### src/rtl/nibble_serial_adder_ctrl_if.sv
`default_nettype none
// ============================================================================
// Module      : nibble_serial_adder_ctrl_if
// Description : Bundle of the upstream operand handshake, the downstream result
//               handshake and the connection to the external 4-bit adder.
//               slave  - the sequencer side
//               master - the environment side (producer, consumer, adder)
// Ports       : in_valid/in_ready/op_a/op_b/op_cin      upstream handshake
//               out_valid/out_ready/result/result_carry  downstream handshake
//               add_a/add_b/add_c -> adder, add_sum/add_carry <- adder
// Revision    : 1.0 - initial release
// ============================================================================
interface nibble_serial_adder_ctrl_if #(
  parameter int WIDTH = 16
);
  logic             in_valid;
  logic             in_ready;
  logic [WIDTH-1:0] op_a;
  logic [WIDTH-1:0] op_b;
  logic             op_cin;
  logic [3:0]       add_a;
  logic [3:0]       add_b;
  logic             add_c;
  logic [3:0]       add_sum;
  logic             add_carry;
  logic             out_valid;
  logic             out_ready;
  logic [WIDTH-1:0] result;
  logic             result_carry;

  modport slave (
    input  in_valid, op_a, op_b, op_cin, add_sum, add_carry, out_ready,
    output in_ready, add_a, add_b, add_c, out_valid, result, result_carry
  );

  modport master (
    output in_valid, op_a, op_b, op_cin, add_sum, add_carry, out_ready,
    input  in_ready, add_a, add_b, add_c, out_valid, result, result_carry
  );
endinterface
`default_nettype wire

### src/rtl/nibble_serial_adder_ctrl.sv
`default_nettype none
// ============================================================================
// Module      : nibble_serial_adder_ctrl
// Description : Adds two WIDTH-bit operands through one external combinational
//               4-bit adder, one nibble per clock, LSB nibble first. The carry
//               between nibbles is chained through an internal register.
// Ports       : clk  - rising-edge clock
//               rst  - synchronous active-high reset
//               bus  - nibble_serial_adder_ctrl_if.slave (operand handshake,
//                      result handshake, external adder connection)
// Revision    : 1.0 - initial release
// ============================================================================
module nibble_serial_adder_ctrl #(
  parameter int WIDTH = 16
) (
  input  logic                        clk,
  input  logic                        rst,
  nibble_serial_adder_ctrl_if.slave   bus
);

  localparam int NIBBLES = WIDTH / 4;
  localparam int IDX_W   = (NIBBLES > 1) ? $clog2(NIBBLES) : 1;
  localparam logic [IDX_W-1:0] LAST_IDX = IDX_W'(NIBBLES - 1);

  localparam logic [1:0] S_IDLE = 2'd0;
  localparam logic [1:0] S_RUN  = 2'd1;
  localparam logic [1:0] S_DONE = 2'd2;

  logic [1:0]       state;
  logic [WIDTH-1:0] a_reg;
  logic [WIDTH-1:0] b_reg;
  logic             carry_reg;
  logic [IDX_W-1:0] idx;
  logic [WIDTH-1:0] result_reg;
  logic             result_carry_reg;

  // Handshake flags are pure state decodes, so reset alone yields in_ready=1,
  // out_valid=0 without any extra registers.
  always_comb begin
    bus.in_ready     = (state == S_IDLE);
    bus.out_valid    = (state == S_DONE);
    bus.result       = result_reg;
    bus.result_carry = result_carry_reg;
  end

  // Adder inputs are forced to zero outside RUN so the external adder sees a
  // quiet, known value whenever no nibble is in flight.
  always_comb begin
    bus.add_a = 4'd0;
    bus.add_b = 4'd0;
    bus.add_c = 1'b0;
    if (state == S_RUN) begin
      bus.add_a = a_reg[idx*4 +: 4];
      bus.add_b = b_reg[idx*4 +: 4];
      bus.add_c = carry_reg;
    end
  end

  always_ff @(posedge clk) begin
    if (rst) begin
      state            <= S_IDLE;
      a_reg            <= '0;
      b_reg            <= '0;
      carry_reg        <= 1'b0;
      idx              <= '0;
      result_reg       <= '0;
      result_carry_reg <= 1'b0;
    end else begin
      case (state)
        S_IDLE: begin
          if (bus.in_valid) begin
            a_reg      <= bus.op_a;
            b_reg      <= bus.op_b;
            carry_reg  <= bus.op_cin;
            idx        <= '0;
            result_reg <= '0;
            state      <= S_RUN;
          end
        end

        S_RUN: begin
          result_reg[idx*4 +: 4] <= bus.add_sum;
          carry_reg              <= bus.add_carry;
          if (idx == LAST_IDX) begin
            result_carry_reg <= bus.add_carry;
            idx              <= '0;
            state            <= S_DONE;
          end else begin
            idx <= idx + IDX_W'(1);
          end
        end

        S_DONE: begin
          if (bus.out_ready) begin
            state <= S_IDLE;
          end
        end

        default: state <= S_IDLE;
      endcase
    end
  end

endmodule
`default_nettype wire

### src/flat_wrapper.sv
// flat-port wrapper written by rule: the top's interface ports become plain ports
module nibble_serial_adder_ctrl_flat 
#(
  parameter int WIDTH = 16
)
  (clk, rst, bus_in_valid, bus_op_a, bus_op_b, bus_op_cin, bus_add_sum, bus_add_carry, bus_out_ready, bus_in_ready, bus_add_a, bus_add_b, bus_add_c, bus_out_valid, bus_result, bus_result_carry);
  nibble_serial_adder_ctrl_if #(.WIDTH(WIDTH)) bus_i ();
  input  logic clk;
  input  logic rst;
  input wire logic [$bits(bus_i.in_valid)-1:0] bus_in_valid;
  input wire logic [$bits(bus_i.op_a)-1:0] bus_op_a;
  input wire logic [$bits(bus_i.op_b)-1:0] bus_op_b;
  input wire logic [$bits(bus_i.op_cin)-1:0] bus_op_cin;
  input wire logic [$bits(bus_i.add_sum)-1:0] bus_add_sum;
  input wire logic [$bits(bus_i.add_carry)-1:0] bus_add_carry;
  input wire logic [$bits(bus_i.out_ready)-1:0] bus_out_ready;
  output wire logic [$bits(bus_i.in_ready)-1:0] bus_in_ready;
  output wire logic [$bits(bus_i.add_a)-1:0] bus_add_a;
  output wire logic [$bits(bus_i.add_b)-1:0] bus_add_b;
  output wire logic [$bits(bus_i.add_c)-1:0] bus_add_c;
  output wire logic [$bits(bus_i.out_valid)-1:0] bus_out_valid;
  output wire logic [$bits(bus_i.result)-1:0] bus_result;
  output wire logic [$bits(bus_i.result_carry)-1:0] bus_result_carry;
  assign bus_i.in_valid = bus_in_valid;
  assign bus_i.op_a = bus_op_a;
  assign bus_i.op_b = bus_op_b;
  assign bus_i.op_cin = bus_op_cin;
  assign bus_i.add_sum = bus_add_sum;
  assign bus_i.add_carry = bus_add_carry;
  assign bus_i.out_ready = bus_out_ready;
  assign bus_in_ready = bus_i.in_ready;
  assign bus_add_a = bus_i.add_a;
  assign bus_add_b = bus_i.add_b;
  assign bus_add_c = bus_i.add_c;
  assign bus_out_valid = bus_i.out_valid;
  assign bus_result = bus_i.result;
  assign bus_result_carry = bus_i.result_carry;
  nibble_serial_adder_ctrl #(.WIDTH(WIDTH)) u_core (.clk(clk), .rst(rst), .bus(bus_i));
endmodule
### config.mk
export PLATFORM = asap7
export DESIGN_NAME = nibble_serial_adder_ctrl_flat
export DESIGN_NICKNAME = d
export VERILOG_FILES = /design/src/rtl/nibble_serial_adder_ctrl_if.sv /design/src/rtl/nibble_serial_adder_ctrl.sv /design/src/flat_wrapper.sv
export SDC_FILE = /design/constraint.sdc
export NUM_CORES = 1
export LEC_CHECK = 0
export BUFFER_PORTS_ARGS = -buffer_cell BUFx2_ASAP7_75t_R
export CORE_ASPECT_RATIO = 1.75
export CORE_MARGIN = 1
export CORE_UTILIZATION = 54
export CORNER = BC
export DETAILED_ROUTE_END_ITERATION = 8
export GPL_ROUTABILITY_DRIVEN = 0
export PLACE_DENSITY = 0.81
export SLEW_MARGIN = 20
export SYNTH_ARGS = -nofsm -noshare
export SYNTH_HDL_FRONTEND = slang
export SYNTH_SLANG_ARGS = --single-unit
### constraint.sdc
# times in ps, capacitances in fF
create_clock -name clk -period 185 [get_ports clk]
set_input_delay 27.75 -clock clk [delete_from_list [all_inputs] [get_ports clk]]
set_output_delay 27.75 -clock clk [all_outputs]
set_load 1 [all_outputs]
==> metrics.yaml, run 1 <==
synth:
  yosys.area.top_type_share_pct: 44.43
  synth_area_leaders: "DFFHQNx1 44%, OA211x2 16%, NAND2x1 8.4%"
  yosysSeqAreaShare_pct: 44.43
  synthDistinctLibCells: 27
  syn_inst: 269
  synth-seq-cells: 54
  synthesis.area_um2: 35.44
  syn-num-nets: 311
  avgSynthCellArea_um2: 0.1318
  yosysTopAreaCell: "DFFHQNx1"
  yosysWarnings: 1
die:
  die_area_um2: 103.3
  die_w_um: 8.124
  initial_core_util_pct: 55.66
  ios: 70
  die_y_um: 12.72
  coreArea_um2: 63.69
  rows: 39
placement:
  placed_cell_area_um2: 41.98
  numPortBuffers: 69
  dp_hpwl_um: 523.3
critical_path:
  critical_path_class: "reg -> out"
  max_stage_delay_ps: 55
  start_kind: "flop"
  required_ps: 157
  arrival_ps: 183
  cp_slowest_cell: "DFFHQNx2"
  cp_cell_sequence: "BUFx6f -> NAND2x1 -> OA211x2 -> OA21x2 -> BUFx3"
  setup.worst_path.end_class: "output port"
  cp_top_family: "flip-flops"
  critPathBufInv: 2
  worst-path-max-fanout: 9
sta:
  relSlewSlack_pct: 84.68
  rsz0062_at_grt: "yes"
  hold_viol: 0
  finClkSkew_ps: 3.681
  post-route-period-util_pct: 114.0
  setup_viol: 8
  drv_slew: 0
  whs_ps: 2.098
  fmax_ghz: 4.741
  tightest_slew_ps: 49.04
  fin_crit_ps: 210.9
  worst_slack_ps: -25.93
pwr:
  power_density_nw_per_um2: 19460
  internal-power_uw: 644.4
  vdd_drop_max_v: 0.004688
  p_leak_uw: 0.02977
  switching_share_pct: 27.13
  p_seq_share_pct: 55.4
  power.switching_uw: 239.9
  power_uw: 884.3
  combPwrFrac_pct: 23.3
  p_clk_share_pct: 21.3
cts:
  cts_tree: "done"
  cts.path.max_buffers: 2
  cts_max_level: 2
  cts.sinks: 54
  insertion_delay_ps: 43
  cts_root_buf: "BUFx2"
  numCtsBuffers: 5
  clkTransAtPathRegs_ps: 33
cells_and_area:
  syn_to_final_growth_pct: 28.22
  nNetsFinal: 412
  layout-drive-gt1-share_pct: 58.65
  antenna_cells: 0
  stdcell_area_um2: 45.45
routing:
  vias: 2733
  drtIter0Drc: 32
  drc: 0
  wire_per_inst_um: 1.647
  detail_route.vias_per_cell: 6.100
  routed_wl_um: 738
  antenna_left: 0
  drtPass1Iterations: 2
global_routing:
  grt_pass1_wl_um: 1132
  grtUsageTotal_pct: 8.529
  grt_pass1_vias: 2599
  grt_start_max_net_pins: 31
  overflow: 0
run:
  drv_cap: 0
status:
  status: "finished with violations"
  violations: "negative setup slack"
min_path:
  hold_path_class: "in -> reg"
layout make-up:
| type | instances | area (µm²) |
|---|---|---|
| well taps | 78 | 2.274 |
| clock inverters | 1 | 0.07290 |
| flip-flops and latches | 54 | 15.79 |
| multi-input cells | 154 | 16.04 |
| clock buffers | 6 | 0.4811 |
| repair buffers | 115 | 8.981 |
| fillers | 340 | 18.24 |
| inverters | 40 | 1.808 |
cell usage in the layout (no fill, tap or decap):
cell       n
AO221x1    2
AO32x1    16
INVx2      2
NAND2x2    1
AO21x1     1
OA211x2   50
AND4x1     2
OR3x1      1
BUFx4f     1
OA21x2    10
DFFHQNx1  51
INVx1     37
OR4x2      1
AND4x2     1
OAI22x1    1
OAI21x1    1
NAND2x1   34
OR2x2     16
BUFx2     95
INVx3      2
AND3x1     3
BUFx3     21
AOI21x1    1
BUFx6f     4
AND2x2     8
NOR2x1     3
AND2x4     2
DFFHQNx2   3
logic make-up (layout without fill, tap and decap cells):
group / count (synthesis) / after routing / synth area share, %
AOI/OAI and AO/OA: 82 / 82 / 26.74
and+or+nand+nor: 72 / 72 / 18.51
buffers and inverters: 61 / 162 / 10.32
DFF: 54 / 54 / 44.43
cell usage after synthesis (all sizes together):
library cell   n
AOI21          1
NAND2         35
OR4            1
AO32          16
INV           40
DFFHQN        54
AND2          10
AND3           3
OA21          10
OAI22          1
OR2           16
AO21           1
NOR2           3
BUF           21
AND4           3
OA211         50
OR3            1
AO221          2
OAI21          1
routing by layer:
| layer | GRT usage (%) | part of all wire [%] | wire [µm] | vias up |
|---|---|---|---|---|
| M1 | - | - | - | 1127 |
| M2 | 15.26 | 33 | 241 | 1439 |
| M3 | 19.18 | 56 | 412 | 128 |
| M4 | 3.623 | 7.2 | 53 | 39 |
| M5 | 3.341 | 4.1 | 30 | 0 |
| M6 | 0 | 0 | 0 | 0 |
| M7 | 0 | 0 | 0 | - |
timing repair:
item	in CTS	in global routing
cloned	0	2
gates resized for setup	14	3
setup buffers	5	0
pin swaps	0	0
hold buffers	3	25
setup endpoints to repair	9	8
endpoints found under the hold margin	1	25
power by group through the flow:
| stage | Combinational (µW) | Sequential, µW | Clock [µW] |
|---|---|---|---|
| after CTS | 193 | 489 | 191 |
| after global placement | 185 | 506 | 0 |
| after global routing | 215 | 492 | 202 |
| after floorplan | 150 | 503 | 0 |
| after detailed placement | 185 | 507 | 0 |
| final | 206 | 490 | 189 |
per-stage QoR:
step	cells	setup WS [ps]	TNS (ps)	util, %
after global routing	448	-32.26	-247.0	71.36
after detailed placement	406	17.81	0	65.91
after global placement	406	18.97	0	65.91
final	448	-25.93	-198.8	71.36
after CTS	421	-25.11	-189.3	68.20
after floorplan	269	30.27	0	-
worst paths after layout:
path / end / cells after the start / slack (ps) / start
worst max register to register: u_core.bus.result[0] / 5 / 14 / u_core.idx[1]
worst min register to register: u_core.bus.result[5] / 2 / 47 / u_core.bus.result[5]
worst max-delay path: bus_add_b[1] / 5 / -26 / u_core.idx[1]
worst min-delay path: u_core.a_reg[2] / 2 / 2 / bus_op_a[2]
No activity file was read; power rests on OpenSTA's default activity.
==> run 2, diff against run 1 <==
Settings changed: ABC_AREA from default to 1, CORE_UTILIZATION 54 to 55.
==> run 2 against run 1 <==
- the run still ends with negative setup slack unresolved
- die area rose by 9.6%
- first-iteration DRC count rose by 50%
- critical path depth rose by 1
- clock skew fell by 1.3 ps
- synthesized area rose by 14%
- critical path type unchanged
- highest routed layer unchanged
==> metrics.yaml, run 2 <==
cts:
  cts.path.max_buffers: 2  # unchanged
  cts.sinks: 54  # unchanged
  insertion_delay_ps: 44  # about the same
  cts_tree: "done"
  cts_root_buf: "BUFx4"
  clkTransAtPathRegs_ps: 22  # -11 ps
  numCtsBuffers: 5  # unchanged
  cts_max_level: 2  # unchanged
synth:
  yosys.area_share.simple_pct: 15.63  # -2.9 points
  synth-async-reset-ratio_pct: 0  # unchanged
  synth_ff_type: "DFFHQNx1"
  synthesis.area_um2: 40.49  # +14%
  synth_comb_area_leader: "compound AO/OA/AOI/OAI gates"
  yosysTopAreaCell: "DFFHQNx1"
  syn-num-nets: 340  # +9.3%
  synth-seq-cells: 54  # unchanged
  synth_fa_ha_area_share_pct: 0  # unchanged
  yosysSeqAreaShare_pct: 38.89  # -5.5 points
  avgSynthCellArea_um2: 0.1359  # +3.1%
  synthDistinctLibCells: 28  # +3.7%
  synth_area_leaders: "DFFHQNx1 39%, AOI21x1 19%, NAND3x1 6.3%"
  yosys.area_share.xor_xnor_pct: 0  # unchanged
  yosysWarnings: 1  # unchanged
  yosys.area.top_type_share_pct: 38.89  # -5.5 points
  synthMostInstantiatedCell: "AOI21x1"
  syn_inst: 298  # +11%
  synthTopCellsByCount: "66 x AOI21x1, 54 x DFFHQNx1, 45 x INVx1"
  synth_compound_area_share_pct: 34.53  # +7.8 points
placement:
  placed_cell_area_um2: 47.72  # +14%
  dp_hpwl_um: 596.9  # +14%
  dp.cells: 447  # +10%
  numPortBuffers: 69  # unchanged
sta:
  worst_slack_ps: -24.89  # +1.044 ps
  fin_crit_ps: 209.9  # -1.044 ps
  finClkSkew_ps: 2.356  # -1.325 ps
  tightest_slew_ps: 90.35  # +41.31 ps
  hold_viol: 0  # unchanged
  setup_tns_ps: -175.2  # +23.57 ps
  setup_viol: 8  # unchanged
  fmax_ghz: 4.764  # +0.50%
  post-route-period-util_pct: 113.5  # -0.56 points
  drv_slew: 0  # unchanged
  rsz0062_at_grt: "yes"
  relSlewSlack_pct: 71.77  # -13 points
critical_path:
  required_ps: 157  # about the same
  worst-path-max-fanout: 5  # -4
  cp_cell_sequence: "BUFx6f -> INVx8 -> NOR2x2 -> AOI22x1 -> AOI21x1 -> BUFx3"
  max_stage_delay_ps: 53  # -2 ps
  start_kind: "flop"
  setup.worst_path.end_class: "output port"
  r2r-start: "u_core.idx[1]"
  startpoint: "u_core.idx[1]"
  cp_slowest_cell: "DFFHQNx2"
  critical_path_class: "reg -> out"
  arrival_ps: 182  # about the same
global_routing:
  overflow: 0  # unchanged
  grt_start_max_net_pins: 31  # unchanged
  grt_pass1_wl_um: 1292  # +14%
  grtUsageTotal_pct: 9.319  # +0.79 points
  grt_pass1_vias: 2903  # +12%
cells_and_area:
  nNetsFinal: 457  # +11%
  stdcell_area_um2: 52.44  # +15%
  antenna_cells: 0  # unchanged
  final_cell_mix: "95 x BUFx2, 66 x AOI21x1, 52 x DFFHQNx1, 44 x INVx1, 24 x BUFx3"
  final_cells: 498  # +11%
  layout-drive-gt1-share_pct: 42.31  # -16 points
  final_common_cell: "BUFx2"
  fin_util_pct: 73.72  # +2.4 points
  syn_to_final_growth_pct: 29.53
pwr:
  switching_share_pct: 29.60  # +2.5 points
  p_seq_share_pct: 51.5  # -3.9 points
  p_clk_share_pct: 25.3  # +4.0 points
  combPwrFrac_pct: 23.1  # -0.2 points
  internal-power_uw: 676.2  # +4.9%
  power.switching_uw: 284.3  # +19%
  vdd_drop_max_v: 0.005618  # +20%
  power_density_nw_per_um2: 18320  # -5.9%
  power_uw: 960.6  # +8.6%
  p_leak_uw: 0.03125  # +4.9%
status:
  violations: "negative setup slack"
  status: "finished with violations"
die:
  coreArea_um2: 71.14  # +12%
  die_y_um: 13.35  # +5.0%
  initial_core_util_pct: 56.92  # +1.3 points
  rows: 41  # +5.1%
  die_w_um: 8.485  # +4.4%
  die_area_um2: 113.3  # +9.6%
  ios: 70  # unchanged
routing:
  detail_route.vias_per_cell: 5.871  # -3.8%
  vias: 2924  # +7.0%
  wire_per_inst_um: 1.622  # -1.5%
  routed_wl_um: 808  # +9.5%
  drc: 0  # unchanged
  drtIter0Drc: 48  # +50%
  antenna_left: 0  # unchanged
  drtPass1Iterations: 6  # +4
run:
  drv_cap: 0  # unchanged
min_path:
  min_from: "bus_add_sum[0]"
  hold_path_class: "in -> reg"
==> run 2: changes by cell type in the layout (fill, tap and decap cells not counted), sizes merged, moves of 16 or more <==
cell | previous run | this run
OR2 | 16 | 0
NAND3 | 0 | 17
OAI21 | 1 | 19
OA211 | 50 | 0
AO32 | 16 | 0
AOI21 | 1 | 66
==> run 2: path summary, 6_finish.rpt <==
path	cells past startpoint	endpoint	slack (ps)
hold / removal	3	u_core.bus.result[0]	4
hold reg to reg	1	u_core.a_reg[6]	36
setup reg to reg	8	u_core.bus.result[7]	20
setup / recovery	6	bus_add_b[2]	-25
==> run 2: cell type report <==
cell class,count,area [µm²]
tap,82,2.391
timing repair buffer,128,10.31
inverter,51,2.537
multi-input combinational,175,20.57
clock buffer,8,0.8602
fill,377,18.69
sequential,54,15.78
==> run 2: power groups by stage <==
stage	Sequential (µW)	Combinational (µW)	Clock [µW]
after floorplan	509	147	0
after detailed placement	512	194	0
final	495	222	243
after CTS	495	220	246
after global routing	496	231	257
after global placement	511	193	0
==> run 2: logic make-up after synthesis <==
logic type	count (synthesis)
compound gates	122
buf+inv	70
flops	54
simple gates	52
==> run 2: layer usage <==
layer  wire length [µm]  up-vias  GRT usage [%]  share of wire (%)
M2                  244     1534          15.86                 30
M6                    0        0              0                  0
M5                   46        0          4.256                5.7
M1                    -     1206              -                  -
M7                    0        -              0                  0
M4                   54       47          2.932                6.7
M3                  463      137          21.80                 57
==> run 2: worst max-delay path: cells and delay by family (launching register included) <==
kind / cells / cell delay [ps]
AO/OA/AOI/OAI: 2 / 27
flip-flops: 1 / 53
AND/OR/NAND/NOR: 1 / 15
buffers and inverters: 3 / 40
==> run 2: stage by stage <==
step | worst slack [ps] | hold slack [ps]
final | -24.89 | 4.313
after CTS | -22.08 | 3.432
after floorplan | 16.37 | 30.30
after detailed placement | 15.74 | 36.26
after global placement | 16.77 | 35.98
after global routing | -30.95 | 2.424
==> run 2: repair_timing <==
action,4_1_cts,5_1_grt
endpoints found under the hold margin,37,0
gates cloned,1,0
gates resized for setup,19,1
pin swaps,3,9
setup buffers,7,1
setup endpoints to repair,8,9
hold buffers,34,0
==> run 3, diff against run 2 <==
Settings changed: RECOVER_POWER from default to 25, SLEW_MARGIN 20 to 0.
==> run 3 against run 2 <==
- the run still ends with negative setup slack unresolved
- utilization hardly changed
- critical path depth stayed put
- sequential share of layout area barely moved
- largest cell class unchanged
- largest power group unchanged
==> metrics.yaml, run 3 (synthesis gave the netlist of run 2 again) <==
status:
  status: "finished with violations"
  violations: "negative setup slack"
pwr:
  combPwrFrac_pct: 23.1  # about the same
  power.switching_uw: 284.1  # about the same
  p_seq_share_pct: 51.5  # about the same
  power_density_nw_per_um2: 18320  # about the same
  internal-power_uw: 676.2  # about the same
  p_leak_uw: 0.03118  # -0.21%
  p_clk_share_pct: 25.4  # about the same
  vdd_drop_max_v: 0.005617  # about the same
  power_uw: 960.3  # about the same
  switching_share_pct: 29.58  # about the same
cts:
  cts_max_level: 2  # unchanged
  numCtsBuffers: 5  # unchanged
  insertion_delay_ps: 44  # about the same
  cts_root_buf: "BUFx4"
  cts_tree: "done"
  cts.sinks: 54  # unchanged
  cts.path.max_buffers: 2  # unchanged
  clkTransAtPathRegs_ps: 22  # about the same
die:
  ios: 70  # unchanged
  initial_core_util_pct: 56.92  # unchanged
  rows: 41  # unchanged
  die_w_um: 8.485  # unchanged
  die_area_um2: 113.3  # unchanged
  die_y_um: 13.35  # unchanged
  coreArea_um2: 71.14  # unchanged
critical_path:
  setup.worst_path.end_class: "output port"
  worst-path-max-fanout: 5  # unchanged
  arrival_ps: 182  # about the same
  critical_path_class: "reg -> out"
  required_ps: 157  # about the same
  start_kind: "flop"
run:
  drv_cap: 0  # unchanged
routing:
  detail_route.vias_per_cell: 5.859  # -0.21%
  antenna_left: 0  # unchanged
  drtPass1Iterations: 6  # unchanged
  routed_wl_um: 807  # -0.12%
  wire_per_inst_um: 1.620  # -0.12%
  drc: 0  # unchanged
  wl_m4_um: 56  # +3.7%
  drtIter0Drc: 48  # unchanged
  drt-m2-wl_um: 242  # -0.82%
  wl_m3_um: 462  # -0.22%
  vias: 2918  # -0.21%
sta:
  whs_ps: 4.299  # -0.01401 ps
  relSlewSlack_pct: 72.10  # +0.33 points
  worst_slack_ps: -24.95  # -0.06700 ps
  fin_crit_ps: 210.0  # +0.06700 ps
  tightest_slew_ps: 89.29  # -1.059 ps
  post-route-period-util_pct: 113.5  # about the same
  drv_slew: 0  # unchanged
  finClkSkew_ps: 2.372  # +0.01582 ps
  rsz0062_at_grt: "yes"
  setup_viol: 8  # unchanged
  hold_viol: 0  # unchanged
  fmax_ghz: 4.763  # about the same
cells_and_area:
  final_cells: 498  # unchanged
  final_cell_mix: "96 x BUFx2, 66 x AOI21x1, 52 x DFFHQNx1, 45 x INVx1, 23 x BUFx3"
  syn_to_final_growth_pct: 29.46  # about the same
  nNetsFinal: 457  # unchanged
  antenna_cells: 0  # unchanged
  layout-drive-gt1-share_pct: 42.07  # -0.24 points
  final_common_cell: "BUFx2"
  stdcell_area_um2: 52.42  # about the same
global_routing:
  overflow: 0  # unchanged
  grt_start_max_net_pins: 31  # unchanged
  grt_pass1_vias: 2903  # unchanged
  grt_pass1_wl_um: 1292  # unchanged
  grtUsageTotal_pct: 9.319  # unchanged
placement:
  placed_cell_area_um2: 47.72  # unchanged
  dp.cells: 447  # unchanged
  numPortBuffers: 69  # unchanged
  dp_hpwl_um: 596.9  # unchanged
min_path:
  hold_path_class: "in -> reg"
run 3: layer usage:
metal	vias up	global-route usage [%]	share of wire (%)
M7	-	0	0
M6	0	0	0
M5	0	4.256	5.7
M4	45	2.932	6.9
M3	134	21.80	57
M2	1533	15.86	30
M1	1206	-	-
run 3: path summary, 6_finish.rpt:
check	end	from	slack, ps	depth (start not counted)
max	bus_add_b[2]	u_core.idx[1]	-25	6
min	u_core.bus.result[0]	bus_add_sum[0]	4	3
max reg2reg	u_core.bus.result[7]	u_core.idx[1]	20	8
min reg2reg	u_core.a_reg[6]	u_core.a_reg[6]	36	1
run 3: area by class of cell:
class,count,area (µm²)
Multi-Input combinational cell,175,20.57
Fill cell,379,18.72
Sequential cell,54,15.78
Timing Repair Buffer,128,10.29
Inverter,51,2.522
Tap cell,82,2.391
Clock buffer,8,0.8602
run 3: through the flow:
stage / worst slack, ps / setup TNS, ps / util [%]
4_1_cts: -22.08 / -161.2 / 73.50
2_1_floorplan: 16.37 / 0 / -
6_report: -24.95 / -175.8 / 73.68
5_1_grt: -30.95 / -226.2 / 73.68
3_3_place_gp: 16.77 / 0 / 67.08
3_5_place_dp: 15.74 / 0 / 67.08
run 3: power groups by stage:
stage | clock network, µW | registers, µW | logic [µW]
global placement | 0 | 511 | 193
detailed placement | 0 | 512 | 194
global route | 257 | 496 | 231
floorplan | 0 | 509 | 147
CTS | 246 | 495 | 220
finish | 243 | 495 | 222
run 3: timing repair:
item	CTS	global route
gates cloned	1	0
setup endpoints to repair	8	9
resized for setup	19	1
setup buffers	7	1
hold endpoints to repair	37	0
hold buffers	34	0
pin swaps	3	9
run 3: worst max-delay path: stages (launching register included):
cell and delay [ps]:
DFFHQNx2 53, BUFx6f 19, INVx8 6, NOR2x2 15, AOI22x1 17, AOI21x1 10
BUFx3 14
